### config.mk
export PLATFORM = asap7
export DESIGN_NAME = cache_line_state_ctrl
export DESIGN_NICKNAME = d
export VERILOG_FILES = /design/src/rtl/cache_meta_pkg.sv /design/src/rtl/lru_age_update.sv /design/src/rtl/cache_line_state_ctrl.sv
export SDC_FILE = /design/constraint.sdc
export NUM_CORES = 1
export LEC_CHECK = 0
export ABC_AREA = 1
export BUFFER_PORTS_ARGS = -buffer_cell BUFx2_ASAP7_75t_R
export CORE_UTILIZATION = 28
export CORNER = BC
export DETAILED_ROUTE_END_ITERATION = 10
export GPL_TIMING_DRIVEN = 1
export PLACE_DENSITY = 0.52
export REMOVE_ABC_BUFFERS = 1
export SYNTH_ARGS = -nofsm -noshare
export SYNTH_HDL_FRONTEND = slang
export SYNTH_SLANG_ARGS = --single-unit
### constraint.sdc
# times in ps, capacitances in fF
create_clock -name clk -period 540 [get_ports clk]
set_input_delay 54 -clock clk [delete_from_list [all_inputs] [get_ports clk]]
set_output_delay 54 -clock clk [all_outputs]
set_load 1 [all_outputs]
### src/rtl/cache_meta_pkg.sv
// Shared types for the cache line metadata block.
//   op_code_e     : operation codes on op_code
//   flush_state_e : flush sequencer states
//   age_mode_e    : age update mode (touch on access/fill, demote on invalidate)
package cache_meta_pkg;

    typedef enum logic [1:0] {
        OP_READ_HIT   = 2'b00,
        OP_WRITE_HIT  = 2'b01,
        OP_FILL       = 2'b10,
        OP_INVALIDATE = 2'b11
    } op_code_e;

    typedef enum logic [1:0] {
        FL_IDLE    = 2'b00,
        FL_SCAN    = 2'b01,
        FL_WB_WAIT = 2'b10,
        FL_DONE    = 2'b11
    } flush_state_e;

    typedef enum logic {
        AGE_TOUCH      = 1'b0,
        AGE_INVALIDATE = 1'b1
    } age_mode_e;

endpackage

### src/rtl/lru_age_update.sv
// Combinational true-LRU age update and victim selection for one set.
//   ages     : current age per way (0 = most recently used)
//   valid    : valid bit per way (victim selection only)
//   way      : way being touched / invalidated
//   mode     : AGE_TOUCH or AGE_INVALIDATE
//   new_ages : ages after applying mode to way
//   victim   : lowest-index invalid way, else the way with age WAYS-1
module lru_age_update
    import cache_meta_pkg::*;
#(
    parameter  int WAYS  = 2,
    localparam int WAY_W = $clog2(WAYS)
) (
    input  logic [WAYS-1:0][WAY_W-1:0] ages,
    input  logic [WAYS-1:0]            valid,
    input  logic [WAY_W-1:0]           way,
    input  age_mode_e                  mode,
    output logic [WAYS-1:0][WAY_W-1:0] new_ages,
    output logic [WAY_W-1:0]           victim
);

    logic [WAY_W-1:0] old_age;
    logic             found;

    assign old_age = ages[way];

    always_comb begin
        new_ages = ages;
        for (int unsigned i = 0; i < WAYS; i++) begin
            if (WAY_W'(i) == way) begin
                new_ages[i] = (mode == AGE_TOUCH) ? '0 : WAY_W'(WAYS - 1);
            end else if (mode == AGE_TOUCH && ages[i] < old_age) begin
                new_ages[i] = ages[i] + WAY_W'(1);
            end else if (mode == AGE_INVALIDATE && ages[i] > old_age) begin
                new_ages[i] = ages[i] - WAY_W'(1);
            end
        end
    end

    always_comb begin
        victim = '0;
        found  = 1'b0;
        for (int unsigned i = 0; i < WAYS; i++) begin
            if (!valid[i] && !found) begin
                victim = WAY_W'(i);
                found  = 1'b1;
            end
        end
        if (!found) begin
            for (int unsigned i = 0; i < WAYS; i++) begin
                if (ages[i] == WAY_W'(WAYS - 1)) begin
                    victim = WAY_W'(i);
                end
            end
        end
    end

endmodule

### src/rtl/cache_line_state_ctrl.sv
// Per-line valid/dirty/true-LRU state for a WAYS-way, NUM_SETS-set cache.
//   op_*        : metadata op request (READ_HIT, WRITE_HIT, FILL, INVALIDATE)
//   q_set/q_*   : registered query of valid, dirty and victim for one set
//   flush_*     : flush request/status; flush writes back every dirty line
//   wb_*        : write-back valid/ready handshake towards the data path
module cache_line_state_ctrl
    import cache_meta_pkg::*;
#(
    parameter  int WAYS     = 2,
    parameter  int NUM_SETS = 16,
    localparam int WAY_W    = $clog2(WAYS),
    localparam int SET_W    = $clog2(NUM_SETS)
) (
    input  logic             clk,
    input  logic             rst_n,
    input  logic             op_valid,
    output logic             op_ready,
    input  logic [1:0]       op_code,
    input  logic [SET_W-1:0] op_set,
    input  logic [WAY_W-1:0] op_way,
    input  logic             op_dirty,
    input  logic [SET_W-1:0] q_set,
    output logic [WAYS-1:0]  q_valid,
    output logic [WAYS-1:0]  q_dirty,
    output logic [WAY_W-1:0] q_victim,
    input  logic             flush_start,
    output logic             flush_busy,
    output logic             flush_done,
    output logic             wb_valid,
    input  logic             wb_ready,
    output logic [SET_W-1:0] wb_set,
    output logic [WAY_W-1:0] wb_way
);

    localparam int IDX_W = SET_W + WAY_W;

    logic [WAYS-1:0]            valid_q  [NUM_SETS];
    logic [WAYS-1:0]            dirty_q  [NUM_SETS];
    logic [WAYS-1:0][WAY_W-1:0] age_q    [NUM_SETS];
    logic [WAYS-1:0][WAY_W-1:0] age_next [NUM_SETS];
    logic [WAY_W-1:0]           victim   [NUM_SETS];

    flush_state_e     state;
    logic [IDX_W-1:0] scan_idx;
    logic [SET_W-1:0] scan_set;
    logic [WAY_W-1:0] scan_way;
    logic             scan_last;
    logic             line_wb;
    logic             op_fire;
    age_mode_e        op_mode;

    // One updater per set: the op set's new ages and the query set's victim
    // both come from this bank without a second mux-fed instance.
    for (genvar s = 0; s < NUM_SETS; s++) begin : g_set
        lru_age_update #(.WAYS(WAYS)) u_lru (
            .ages     (age_q[s]),
            .valid    (valid_q[s]),
            .way      (op_way),
            .mode     (op_mode),
            .new_ages (age_next[s]),
            .victim   (victim[s])
        );
    end

    assign op_mode    = (op_code == OP_INVALIDATE) ? AGE_INVALIDATE : AGE_TOUCH;
    assign op_ready   = (state == FL_IDLE);
    assign op_fire    = op_valid && op_ready;
    assign flush_busy = (state != FL_IDLE);
    assign flush_done = (state == FL_DONE);
    assign wb_valid   = (state == FL_WB_WAIT);

    // Scan index is set-major: upper bits select the set, lower bits the way.
    assign scan_set  = scan_idx[IDX_W-1 -: SET_W];
    assign scan_way  = scan_idx[WAY_W-1:0];
    assign scan_last = &scan_idx;
    assign line_wb   = valid_q[scan_set][scan_way] && dirty_q[scan_set][scan_way];

    always_ff @(posedge clk) begin
        if (!rst_n) begin
            for (int unsigned s = 0; s < NUM_SETS; s++) begin
                valid_q[s] <= '0;
                dirty_q[s] <= '0;
                for (int unsigned w = 0; w < WAYS; w++) begin
                    age_q[s][w] <= WAY_W'(w);
                end
            end
            state    <= FL_IDLE;
            scan_idx <= '0;
            wb_set   <= '0;
            wb_way   <= '0;
            q_valid  <= '0;
            q_dirty  <= '0;
            q_victim <= '0;
        end else begin
            q_valid  <= valid_q[q_set];
            q_dirty  <= dirty_q[q_set];
            q_victim <= victim[q_set];

            if (op_fire) begin
                case (op_code_e'(op_code))
                    OP_READ_HIT: begin
                        if (valid_q[op_set][op_way]) begin
                            age_q[op_set] <= age_next[op_set];
                        end
                    end
                    OP_WRITE_HIT: begin
                        if (valid_q[op_set][op_way]) begin
                            dirty_q[op_set][op_way] <= 1'b1;
                            age_q[op_set]           <= age_next[op_set];
                        end
                    end
                    OP_FILL: begin
                        valid_q[op_set][op_way] <= 1'b1;
                        dirty_q[op_set][op_way] <= op_dirty;
                        age_q[op_set]           <= age_next[op_set];
                    end
                    OP_INVALIDATE: begin
                        valid_q[op_set][op_way] <= 1'b0;
                        dirty_q[op_set][op_way] <= 1'b0;
                        age_q[op_set]           <= age_next[op_set];
                    end
                    default: ;
                endcase
            end

            case (state)
                FL_IDLE: begin
                    if (flush_start && !op_valid) begin
                        state    <= FL_SCAN;
                        scan_idx <= '0;
                    end
                end
                FL_SCAN: begin
                    if (line_wb) begin
                        state  <= FL_WB_WAIT;
                        wb_set <= scan_set;
                        wb_way <= scan_way;
                    end else if (scan_last) begin
                        state <= FL_DONE;
                    end else begin
                        scan_idx <= scan_idx + IDX_W'(1);
                    end
                end
                FL_WB_WAIT: begin
                    if (wb_ready) begin
                        dirty_q[wb_set][wb_way] <= 1'b0;
                        if (scan_last) begin
                            state <= FL_DONE;
                        end else begin
                            state    <= FL_SCAN;
                            scan_idx <= scan_idx + IDX_W'(1);
                        end
                    end
                end
                FL_DONE: state <= FL_IDLE;
                default: state <= FL_IDLE;
            endcase
        end
    end

endmodule

==> results of run 1 <==
## flip-flops by register name, indices dropped and copies added (netlist names), named ones only
register	flops
dirty_q	32
valid_q	32
age_q	32
wb_set	4
wb_way	1
state	2
q_victim	1
q_dirty	2
q_valid	2
scan_idx	5
## cell type report
type | count | area, µm² | area share (%)
inverter | 158 | 7.19 | 4.62
tap | 168 | 4.90 | 3.15
clock inverter | 2 | 0.146 | 0.0937
sequential | 117 | 34.1 | 21.9
multi-input combinational | 955 | 98.1 | 63.1
clock buffer | 30 | 8.11 | 5.21
timing repair buffer | 38 | 2.95 | 1.89
## cells by family (layout without fill, tap and decap cells)
kind of cell               Yosys count  after routing  synth area share, %
xor gates and xnor gates             2              2                0.217
buffers and inverters              241            228                 10.4
AOI/OAI and AO/OA                  483            483                 36.6
DFF                                117            117                 23.1
adders and majority gates           14             14                 1.24
and+or+nand+nor                    456            456                 28.5
## layer usage
metal / part of all wire (%) / up-vias / GRT usage, %
M1: - / 4290 / -
M2: 42 / 6220 / 18.5
M3: 49 / 530 / 15.8
M4: 7.3 / 64 / 1.70
M5: 1.8 / 0 / 1.81
M6: 0 / 0 / 0
M7: 0 / - / 0
## cell usage after synthesis
library cell	n	area share (%)
BUFx3	17	1.0
OAI22x1	8	0.79
XOR2x2	1	0.11
INVx2	4	0.16
AO32x1	2	0.16
AOI22x1	26	2.6
INVx4	1	0.059
NOR2x1	201	12
DFFHQNx1	117	23
XNOR2x2	1	0.11
NOR3x1	1	0.11
AO21x1	108	6.4
AOI211x1	5	0.59
INVx6	1	0.079
OR2x2	5	0.30
NOR2x2	20	2.0
AND3x1	44	2.6
BUFx4	2	0.14
NAND3x1	3	0.33
AND2x2	39	2.3
AOI21x1	140	11
INVx3	3	0.15
NAND2x2	10	0.99
OAI21x1	121	9.6
BUFx12f	5	0.89
BUFx4f	1	0.079
OA211x2	40	3.2
BUFx2	48	2.4
INVx1	149	4.4
NAND2x1	127	7.5
MAJx2	14	1.2
AND2x4	1	0.099
OA21x2	33	2.3
OR3x1	5	0.30
BUFx10	1	0.14
BUFx6f	9	0.89
## per-stage QoR
| stage | total power, mW | worst slack, ps | hold WS, ps | cells | cell area [µm²] |
|---|---|---|---|---|---|
| 6_report | 1.06 | 174 | 20.5 | 1468 | 156 |
| 5_1_grt | 1.08 | 160 | 18.2 | 1468 | 156 |
| 4_1_cts | 1.06 | 177 | 18.3 | 1468 | 156 |
| 3_5_place_dp | 0.464 | 170 | 35.4 | 1436 | 147 |
| 3_3_place_gp | 0.464 | 173 | 35.2 | 1436 | 147 |
| 2_1_floorplan | 0.435 | 76.7 | 34.3 | 1230 | 139 |
## power breakdown
group          internal [mW]  leakage (nW)  switching, mW
Clock                  0.430          8.15          0.174
Sequential             0.333          18.7        0.00332
Combinational         0.0360          74.6         0.0832
Total                  0.798           101          0.260
## path summary, 6_finish.rpt
path,to,slack (ps),cells after the start
min,q_valid[0],20,2
min reg2reg,age_q[4][1],36,1
max reg2reg,flop,174,11
max,flop,174,11
## critical path, cell delays in order (launching register included)
cell      delay [ps]
DFFHQNx1          88
INVx1             13
BUFx3             57
AOI21x1           25
OAI21x1           13
AOI21x1           12
OA21x2            22
OAI21x1           11
NAND2x1           47
AND2x2            30
NAND2x1            9
AOI21x1           11
==> flow_summary.toml, run 1 <==
[status]
run_status = "complete, no violations"

[critical_path]
cp_max_fo = 39
worst-endpoint-required_ps = 587
crit_arrival_ps = 413
critical_path.endpoint_type = "flop"
crit_type = "flop to flop"
worstSetupStartpointType = "flop"

[timing]
final_critical_period_ps = 366
maxSlewHeadroom_pct = 44.3
clock-skew-final_ps = 6.67
max_slew.worst_pin.slew_ps = 178
setup_tns_ps = 0
grt_setup_unrepaired = "no"
finalCritPeriodShare_pct = 67.8
timing_hold_violations_final = 0
final-max-slew-violation-count = 0
setup-violations-final = 0
fmax_mhz = 2730

[clocking]
hold_buffers = 0
clock_sink_count = 117
cts_post_setup_buffers_inserted = 0
tritoncts.num_buffers = 17
worst_setup_hold_path_clk_slew_ps = 9
max-clock-path-buffers = 2
htree_levels = 4
cts.repair.resized = 0
cts_root_buffer = "BUFx8"
clk_latency_ps = 62
tritoncts = "built"

[final_layout]
most_frequent_cells_in_the_layout = "201 x NOR2x1, 148 x INVx1, 140 x AOI21x1"
mostFrequentLayoutCell = "NOR2x1"
flow.area_growth_from_synthesis_pct = 5.41
fillerInstances = 2485
layout.nets = 1304
num_antenna_cells = 0
postLayoutCoreUtil_pct = 30.0
layout-drive-gt1-share_pct = 18.8

[die]
placeable_core_area_um2 = 519
initial_core_util_pct = 28.4
fp.dieArea_um2 = 623
dieHeight_um = 25.0
die_width_um = 25.0
core.rowCount = 84
boundaryPins = 31

[power]
pwr_density_cell_nw_per_um2 = 6810
leakage_nw = 101
vdd_drop_max_uv = 2780

[route]
detail_route.iter0.violations = 240
detail_route.drc_violations = 0
dr_total_vias = 11104
m4_wirelength_um = 291
firstDrtPassIters = 4
wl_per_cell_um = 2.70
detail_route.vias_per_cell = 7.56
detailroute.wirelength.m3_mm = 1.93
antenna_left = 0
drt-m2-wl_mm = 1.67
totalWireLength_mm = 3.96

[synthesis]
summed_instance_area_of_the_synthesized_netlist_um2 = 148
synth_area_per_cell_um2 = 0.112
ys_seq_area_share_pct = 23.1
synth.ff_latch_count = 117
yosys.cell_types.count = 36
synth_warnings = 1
synthesis.instances = 1313

[place]
port_buffers = 30
dp.final_hpwl_mm = 2.88
finalWeightedCongestion = 0.582

[min_path]
hold_startpoint = "q_set[3]"
hold_path_class = "input pin to flop"

[global_route]
grt_pass1_wl_mm = 5.89
grt_pass1_vias = 10075
maximum_number_of_pins_on_one_net_before_global_route_repair = 53
grtUsageTotal_pct = 7.82
grt_remaining_overflow = 0

[flow_run]
max_cap_viol_count = 0
Note: power is estimated with default switching activity, not from simulation.
==> run 2: changes to the inputs <==
--- a/config.mk
+++ b/config.mk
@@ -5,13 +5,13 @@
 export SDC_FILE = /design/constraint.sdc
 export NUM_CORES = 1
 export LEC_CHECK = 0
-export ABC_AREA = 1
+export ABC_AREA = 0
 export BUFFER_PORTS_ARGS = -buffer_cell BUFx2_ASAP7_75t_R
 export CORE_UTILIZATION = 28
 export CORNER = BC
 export DETAILED_ROUTE_END_ITERATION = 10
 export GPL_TIMING_DRIVEN = 1
-export PLACE_DENSITY = 0.52
+export PLACE_DENSITY = 0.53
 export REMOVE_ABC_BUFFERS = 1
 export SYNTH_ARGS = -nofsm -noshare
 export SYNTH_HDL_FRONTEND = slang
==> constraint.sdc (replaced) <==
# times in ps, capacitances in fF
create_clock -name clk -period 350 [get_ports clk]
set_input_delay 35 -clock clk [delete_from_list [all_inputs] [get_ports clk]]
set_output_delay 35 -clock clk [all_outputs]
set_load 1 [all_outputs]
==> flow_summary.toml, run 2 <==
[status]
run_status = "complete, no violations"

[final_layout]
most_frequent_cells_in_the_layout = "139 x OA211x2, 117 x DFFHQNx1, 116 x INVx1, 116 x NAND2x1, 93 x AO21x1"
mostFrequentLayoutCell = "OA211x2"
multi_input_area_um2 = 69.6
flow.area_growth_from_synthesis_pct = 6.84
fillerInstances = 1943
layout-drive-gt1-share_pct = 34.2
sequential_cell_area_um2 = 34.1
reg_top3 = "age_q: 32 flops, dirty_q: 32 flops, valid_q: 32 flops"
layout.nets = 1016
postLayoutCoreUtil_pct = 30.3
num_antenna_cells = 0

[synthesis]
synth_top_cell_by_area = "DFFHQNx1"
synth_top_area_share_pct = 29.8
yosys.cell_types.count = 37
ys_seq_area_share_pct = 29.8
synth_warnings = 1
netlist_top_cells_area = "DFFHQNx1 30%, OA211x2 14%, NAND2x1 8.9%, AO21x1 7.1%, NOR2x1 5.9%"
synthesis.instances = 1001
summed_instance_area_of_the_synthesized_netlist_um2 = 114
synthFlopType = "DFFHQNx1"
ys_async_sr_fraction_pct = 0
synth.most_common_cell = "OA211x2"
synth.ff_latch_count = 117
synth_top_cells_by_count = "139 x OA211x2, 117 x DFFHQNx1, 116 x INVx1, 116 x NAND2x1, 93 x AO21x1"
synth_area_per_cell_um2 = 0.114

[route]
dr_total_vias = 9112
detail_route.vias_per_cell = 7.86
antenna_left = 0
m4_wirelength_um = 222
totalWireLength_mm = 3.07
detail_route.iter0.violations = 224
detailroute.wirelength.m3_mm = 1.46
drt-m2-wl_mm = 1.33
detail_route.drc_violations = 0
wl_per_cell_um = 2.65
firstDrtPassIters = 4

[timing]
fmax_mhz = 3440
maxSlewHeadroom_pct = 47.6
final_critical_period_ps = 291
clock-skew-final_ps = 4.05
final-max-slew-violation-count = 0
layout_setup_ws_ps = 59.4
setup-violations-final = 0
timing_hold_violations_final = 0
finalCritPeriodShare_pct = 83.0
grt_setup_unrepaired = "no"
max_slew.worst_pin.slew_ps = 168
setup_tns_ps = 0

[place]
detailedPlace.worstSlack_ps = 48.3
finalWeightedCongestion = 0.578
dp.final_hpwl_mm = 2.21
port_buffers = 30

[critical_path]
delay_of_the_slowest_cell_on_the_worst_path_ps = 58
sequence_of_cells_on_the_critical_path = "INVx1 > OA211x2 > OR3x1 > AO33x2 > OR4x2 > NAND2x2 > AO21x1 > AND3x1"
reg2reg_depth = 8
worstSetupPathDepth = 8
cp_max_fo = 13
crit_type = "flop to flop"
critical_path.endpoint_type = "flop"
critical_path.slowest_cell = "DFFHQNx1"
crit_arrival_ps = 341
cp_num_buf_inv = 1
worstSetupStartpointType = "flop"
cp_top_family = "simple AND/OR/NAND/NOR gates"
worst-endpoint-required_ps = 401

[global_route]
grt_remaining_overflow = 0
grt_pass1_vias = 7835
use_m3_pct = 14.5
grt_use_m4_pct = 1.55
grtUsageTotal_pct = 7.49
grt_use_m2_pct = 18.9
grt_busiest_layer = "M2"
grt_pass1_wl_mm = 4.52
maximum_number_of_pins_on_one_net_before_global_route_repair = 107

[power]
leakage_nw = 82.9
total_switching_power_mw = 0.340
power_frac_clock_pct = 46.1
p_sw_share_pct = 26.5
pwr_density_cell_nw_per_um2 = 10500
vdd_drop_max_uv = 3400
total_power_mw = 1.28
power.share.sequential_pct = 40.6
internal_mw = 0.943
combinational_fraction_of_design_power_pct = 13.3

[clocking]
cts_post_setup_buffers_inserted = 0
clk_latency_ps = 63
worst_setup_hold_path_clk_slew_ps = 11
htree_levels = 4
cts_root_buffer = "BUFx4"
tritoncts = "built"
tritoncts.num_buffers = 17
clock_sink_count = 117
max-clock-path-buffers = 2
cts.repair.resized = 0

[die]
die_width_um = 22.2
dieHeight_um = 22.2
boundaryPins = 31
fp.dieArea_um2 = 493
initial_core_util_pct = 28.4
placeable_core_area_um2 = 402
core.rowCount = 74

[min_path]
hold_path_class = "input pin to flop"
whs_path_depth = 4

[flow_run]
max_cap_viol_count = 0
==> run 2: changes by cell type after synthesis, sizes merged, moves of 11 or more <==
| cell | before | now |
|---|---|---|
| NOR2 | 221 | 77 |
| NAND2 | 137 | 118 |
| OAI21 | 121 | 9 |
| AOI22 | 26 | 1 |
| OR2 | 5 | 16 |
| INV | 158 | 117 |
| BUF | 83 | 68 |
| OA211 | 40 | 139 |
| AOI21 | 140 | 5 |
| OR3 | 5 | 62 |
==> run 2: cell families after synthesis <==
kind of cell | share of synthesized area [%]
AND/OR/NAND/NOR | 28.6
adder cells (fa/ha/maj) | 1.72
AO/OA/AOI/OAI | 30.5
XOR/XNOR | 0.140
buffers and inverters | 9.23
flip-flops | 29.8
==> run 2: metrics by stage <==
stage	area [µm²]	cells	hold WS (ps)
final	122	1159	9.94
after global routing	122	1159	6.96
after CTS	122	1159	6.87
after detailed placement	117	1127	49.0
after global placement	117	1127	49.5
after floorplan	109	933	34.5
==> run 2: power groups by stage <==
stage / registers [mW] / logic, mW / clock network [mW]
after floorplan: 0.535 / 0.115 / 0
after global placement: 0.537 / 0.169 / 0
after detailed placement: 0.537 / 0.169 / 0
after CTS: 0.521 / 0.170 / 0.600
after global routing: 0.521 / 0.178 / 0.616
final: 0.521 / 0.170 / 0.592
==> run 2: cell type report <==
class                   instances  share of cell area, %
multi-input cells             699                   57.0
flip-flops and latches        117                   27.9
inverters                     117                   4.20
clock buffers                  25                   3.74
well taps                     148                   3.53
repair buffers                 47                   3.19
clock inverters                 6                  0.382
==> run 2: timing repair <==
| action | 4_1_cts | 5_1_grt |
|---|---|---|
| hold endpoints to repair | 1 | 0 |
| setup endpoints to repair | 0 | 0 |
| hold buffers | 1 | 0 |
==> run 2: worst paths after layout <==
check / start / to / slack [ps]
setup reg to reg: flop / scan_idx[1] / 59
hold reg to reg: age_q[10][1] / age_q[10][1] / 50
setup / recovery: flop / scan_idx[1] / 59
hold / removal: wb_ready / state[1] / 10
==> run 2: worst reg2reg max path, stage by stage, from the launching register on <==
cell	delay (ps)
DFFHQNx1	58
INVx1	29
OA211x2	28
OR3x1	21
AO33x2	32
OR4x2	51
NAND2x2	25
AO21x1	15
AND3x1	20
==> run 2: layer usage <==
layer | share of wire, % | up-vias
M7 | 0 | -
M6 | 0 | 0
M5 | 1.9 | 0
M4 | 7.2 | 45
M3 | 47 | 477
M2 | 43 | 5116
M1 | - | 3474
==> run 3: changes to the inputs <==
--- a/config.mk
+++ b/config.mk
@@ -5,13 +5,13 @@
 export SDC_FILE = /design/constraint.sdc
 export NUM_CORES = 1
 export LEC_CHECK = 0
-export ABC_AREA = 0
+export ABC_AREA = 1
 export BUFFER_PORTS_ARGS = -buffer_cell BUFx2_ASAP7_75t_R
 export CORE_UTILIZATION = 28
 export CORNER = BC
 export DETAILED_ROUTE_END_ITERATION = 10
 export GPL_TIMING_DRIVEN = 1
-export PLACE_DENSITY = 0.53
+export PLACE_DENSITY = 0.52
 export REMOVE_ABC_BUFFERS = 1
 export SYNTH_ARGS = -nofsm -noshare
 export SYNTH_HDL_FRONTEND = slang
==> constraint.sdc (replaced) <==
# times in ps, capacitances in fF
create_clock -name clk -period 300 [get_ports clk]
set_input_delay 30 -clock clk [delete_from_list [all_inputs] [get_ports clk]]
set_output_delay 30 -clock clk [all_outputs]
set_load 1 [all_outputs]
==> flow_summary.toml, run 3 (same netlist as run 1, synthesis figures left out) <==
[status]
run_status = "complete, no violations"

[timing]
fin_hold_ws_ps = 0.873
fmax_mhz = 3550
max_slew.worst_pin.slew_ps = 138
final_critical_period_ps = 282
grt_setup_unrepaired = "no"
clock-skew-final_ps = 10.9
maxSlewHeadroom_pct = 56.9
finalCritPeriodShare_pct = 93.9
timing_hold_violations_final = 0
setup-violations-final = 0
final-max-slew-violation-count = 0

[clocking]
htree_levels = 4
clock_sink_count = 117
hold_buffers = 4
worst_setup_hold_path_clk_slew_ps = 9
tritoncts.num_buffers = 17
cts.repair.resized = 0
clk_latency_ps = 65
max-clock-path-buffers = 2
cts_post_setup_buffers_inserted = 0
cts_root_buffer = "BUFx8"
tritoncts = "built"

[global_route]
grt_remaining_overflow = 0
grt_pass1_wl_mm = 5.97
grt_pass1_vias = 10273
maximum_number_of_pins_on_one_net_before_global_route_repair = 46
grtUsageTotal_pct = 7.85

[final_layout]
num_antenna_cells = 0
postLayoutCoreUtil_pct = 30.7
reg_top3 = "age_q: 32 flops, dirty_q: 32 flops, valid_q: 32 flops"
flow.area_growth_from_synthesis_pct = 7.94
layout.nets = 1346
most_frequent_cells_in_the_layout = "201 x NOR2x1, 148 x INVx1, 140 x AOI21x1"
fillerInstances = 2402
layout-drive-gt1-share_pct = 21.4
mostFrequentLayoutCell = "NOR2x1"

[critical_path]
critical_path.endpoint_type = "flop"
critical_path.slowest_cell = "AND3x1"
critPathMostFrequentCell = "NOR2x1"
crit_arrival_ps = 328
worst-endpoint-required_ps = 346
crit_type = "flop to flop"
sequence_of_cells_on_the_critical_path = "INVx1 > AND2x4 > AND3x1 > NOR2x1 > AO21x1 > NAND2x1 > NOR2x1 > OAI21x1 > NOR2x1 > NOR2x2"
worstSetupStartpointType = "flop"
delay_of_the_slowest_cell_on_the_worst_path_ps = 44
r2r_start = "state[1]"
critical_path.startpoint = "state[1]"
cp_max_fo = 11

[die]
placeable_core_area_um2 = 519
die_width_um = 25.0
boundaryPins = 31
dieHeight_um = 25.0
initial_core_util_pct = 28.4
fp.dieArea_um2 = 623
core.rowCount = 84

[route]
antenna_left = 0
detailroute.wirelength.m3_mm = 1.93
detail_route.iter0.violations = 232
dr_total_vias = 11348
totalWireLength_mm = 3.97
m4_wirelength_um = 303
detail_route.vias_per_cell = 7.52
highest-signal-layer = "M5"
firstDrtPassIters = 4
drt-m2-wl_mm = 1.66
detail_route.drc_violations = 0
wl_per_cell_um = 2.63

[flow_run]
max_cap_viol_count = 0

[power]
vdd_drop_max_uv = 6040
leakage_nw = 106
pwr_density_cell_nw_per_um2 = 11800

[place]
dp.final_hpwl_mm = 2.97
finalWeightedCongestion = 0.586
port_buffers = 30

[min_path]
hold_startpoint = "flush_start"
hold_path_class = "input pin to flop"
==> run 3: changes by cell type in the layout (fill, tap and decap cells not counted), moves of 25 or more <==
cell | previous run | this run
AOI21x1 | 5 | 140
NOR2x1 | 77 | 201
OAI21x1 | 9 | 121
OA211x2 | 139 | 40
OR3x1 | 62 | 5
INVx1 | 116 | 148
AOI22x1 | 1 | 26
BUFx3 | 12 | 37
==> run 3: power by group <==
group / switching (mW) / internal (mW) / total (mW)
Clock: 0.314 / 0.729 / 1.04
Sequential: 0.00605 / 0.599 / 0.605
Combinational: 0.152 / 0.0719 / 0.224
==> run 3: routing by layer <==
metal	vias to the layer above	GRT usage [%]
M7	-	0
M3	548	15.7
M1	4374	-
M4	51	1.64
M6	0	0
M5	0	1.75
M2	6375	18.9
==> run 3: area by class of cell <==
| class | count | area [µm²] | share of cell area (%) |
|---|---|---|---|
| Clock buffer | 29 | 7.68 | 4.82 |
| Clock inverter | 3 | 0.219 | 0.137 |
| Inverter | 158 | 7.19 | 4.51 |
| Multi-Input combinational cell | 955 | 98.1 | 61.6 |
| Sequential cell | 117 | 34.1 | 21.4 |
| Tap cell | 168 | 4.90 | 3.08 |
| Timing Repair Buffer | 80 | 7.03 | 4.41 |
==> run 3: metrics by stage <==
stage / cells / setup TNS, ps / total power [mW] / setup WS (ps) / cell area [µm²]
after floorplan: 1230 / -3073 / 0.783 / -163 / 139
after global placement: 1474 / 0 / 0.843 / 20.7 / 151
after detailed placement: 1474 / 0 / 0.844 / 14.8 / 151
after CTS: 1510 / 0 / 1.88 / 27.4 / 159
after global routing: 1510 / 0 / 1.91 / 9.01 / 159
final: 1510 / 0 / 1.87 / 18.4 / 159
==> run 3: critical path: cells and delay by family (launching register included) <==
kind	cells	cell delay, ps
buf+inv	1	19
compound gates	2	36
simple gates	7	158
flops	1	44
==> run 3: final timing paths <==
check / endpoint / slack, ps / cells after the start
max: dirty_q[4][1] / 18 / 10
max reg2reg: dirty_q[4][1] / 18 / 10
min reg2reg: age_q[11][1] / 35 / 1
min: flop / 0.9 / 4
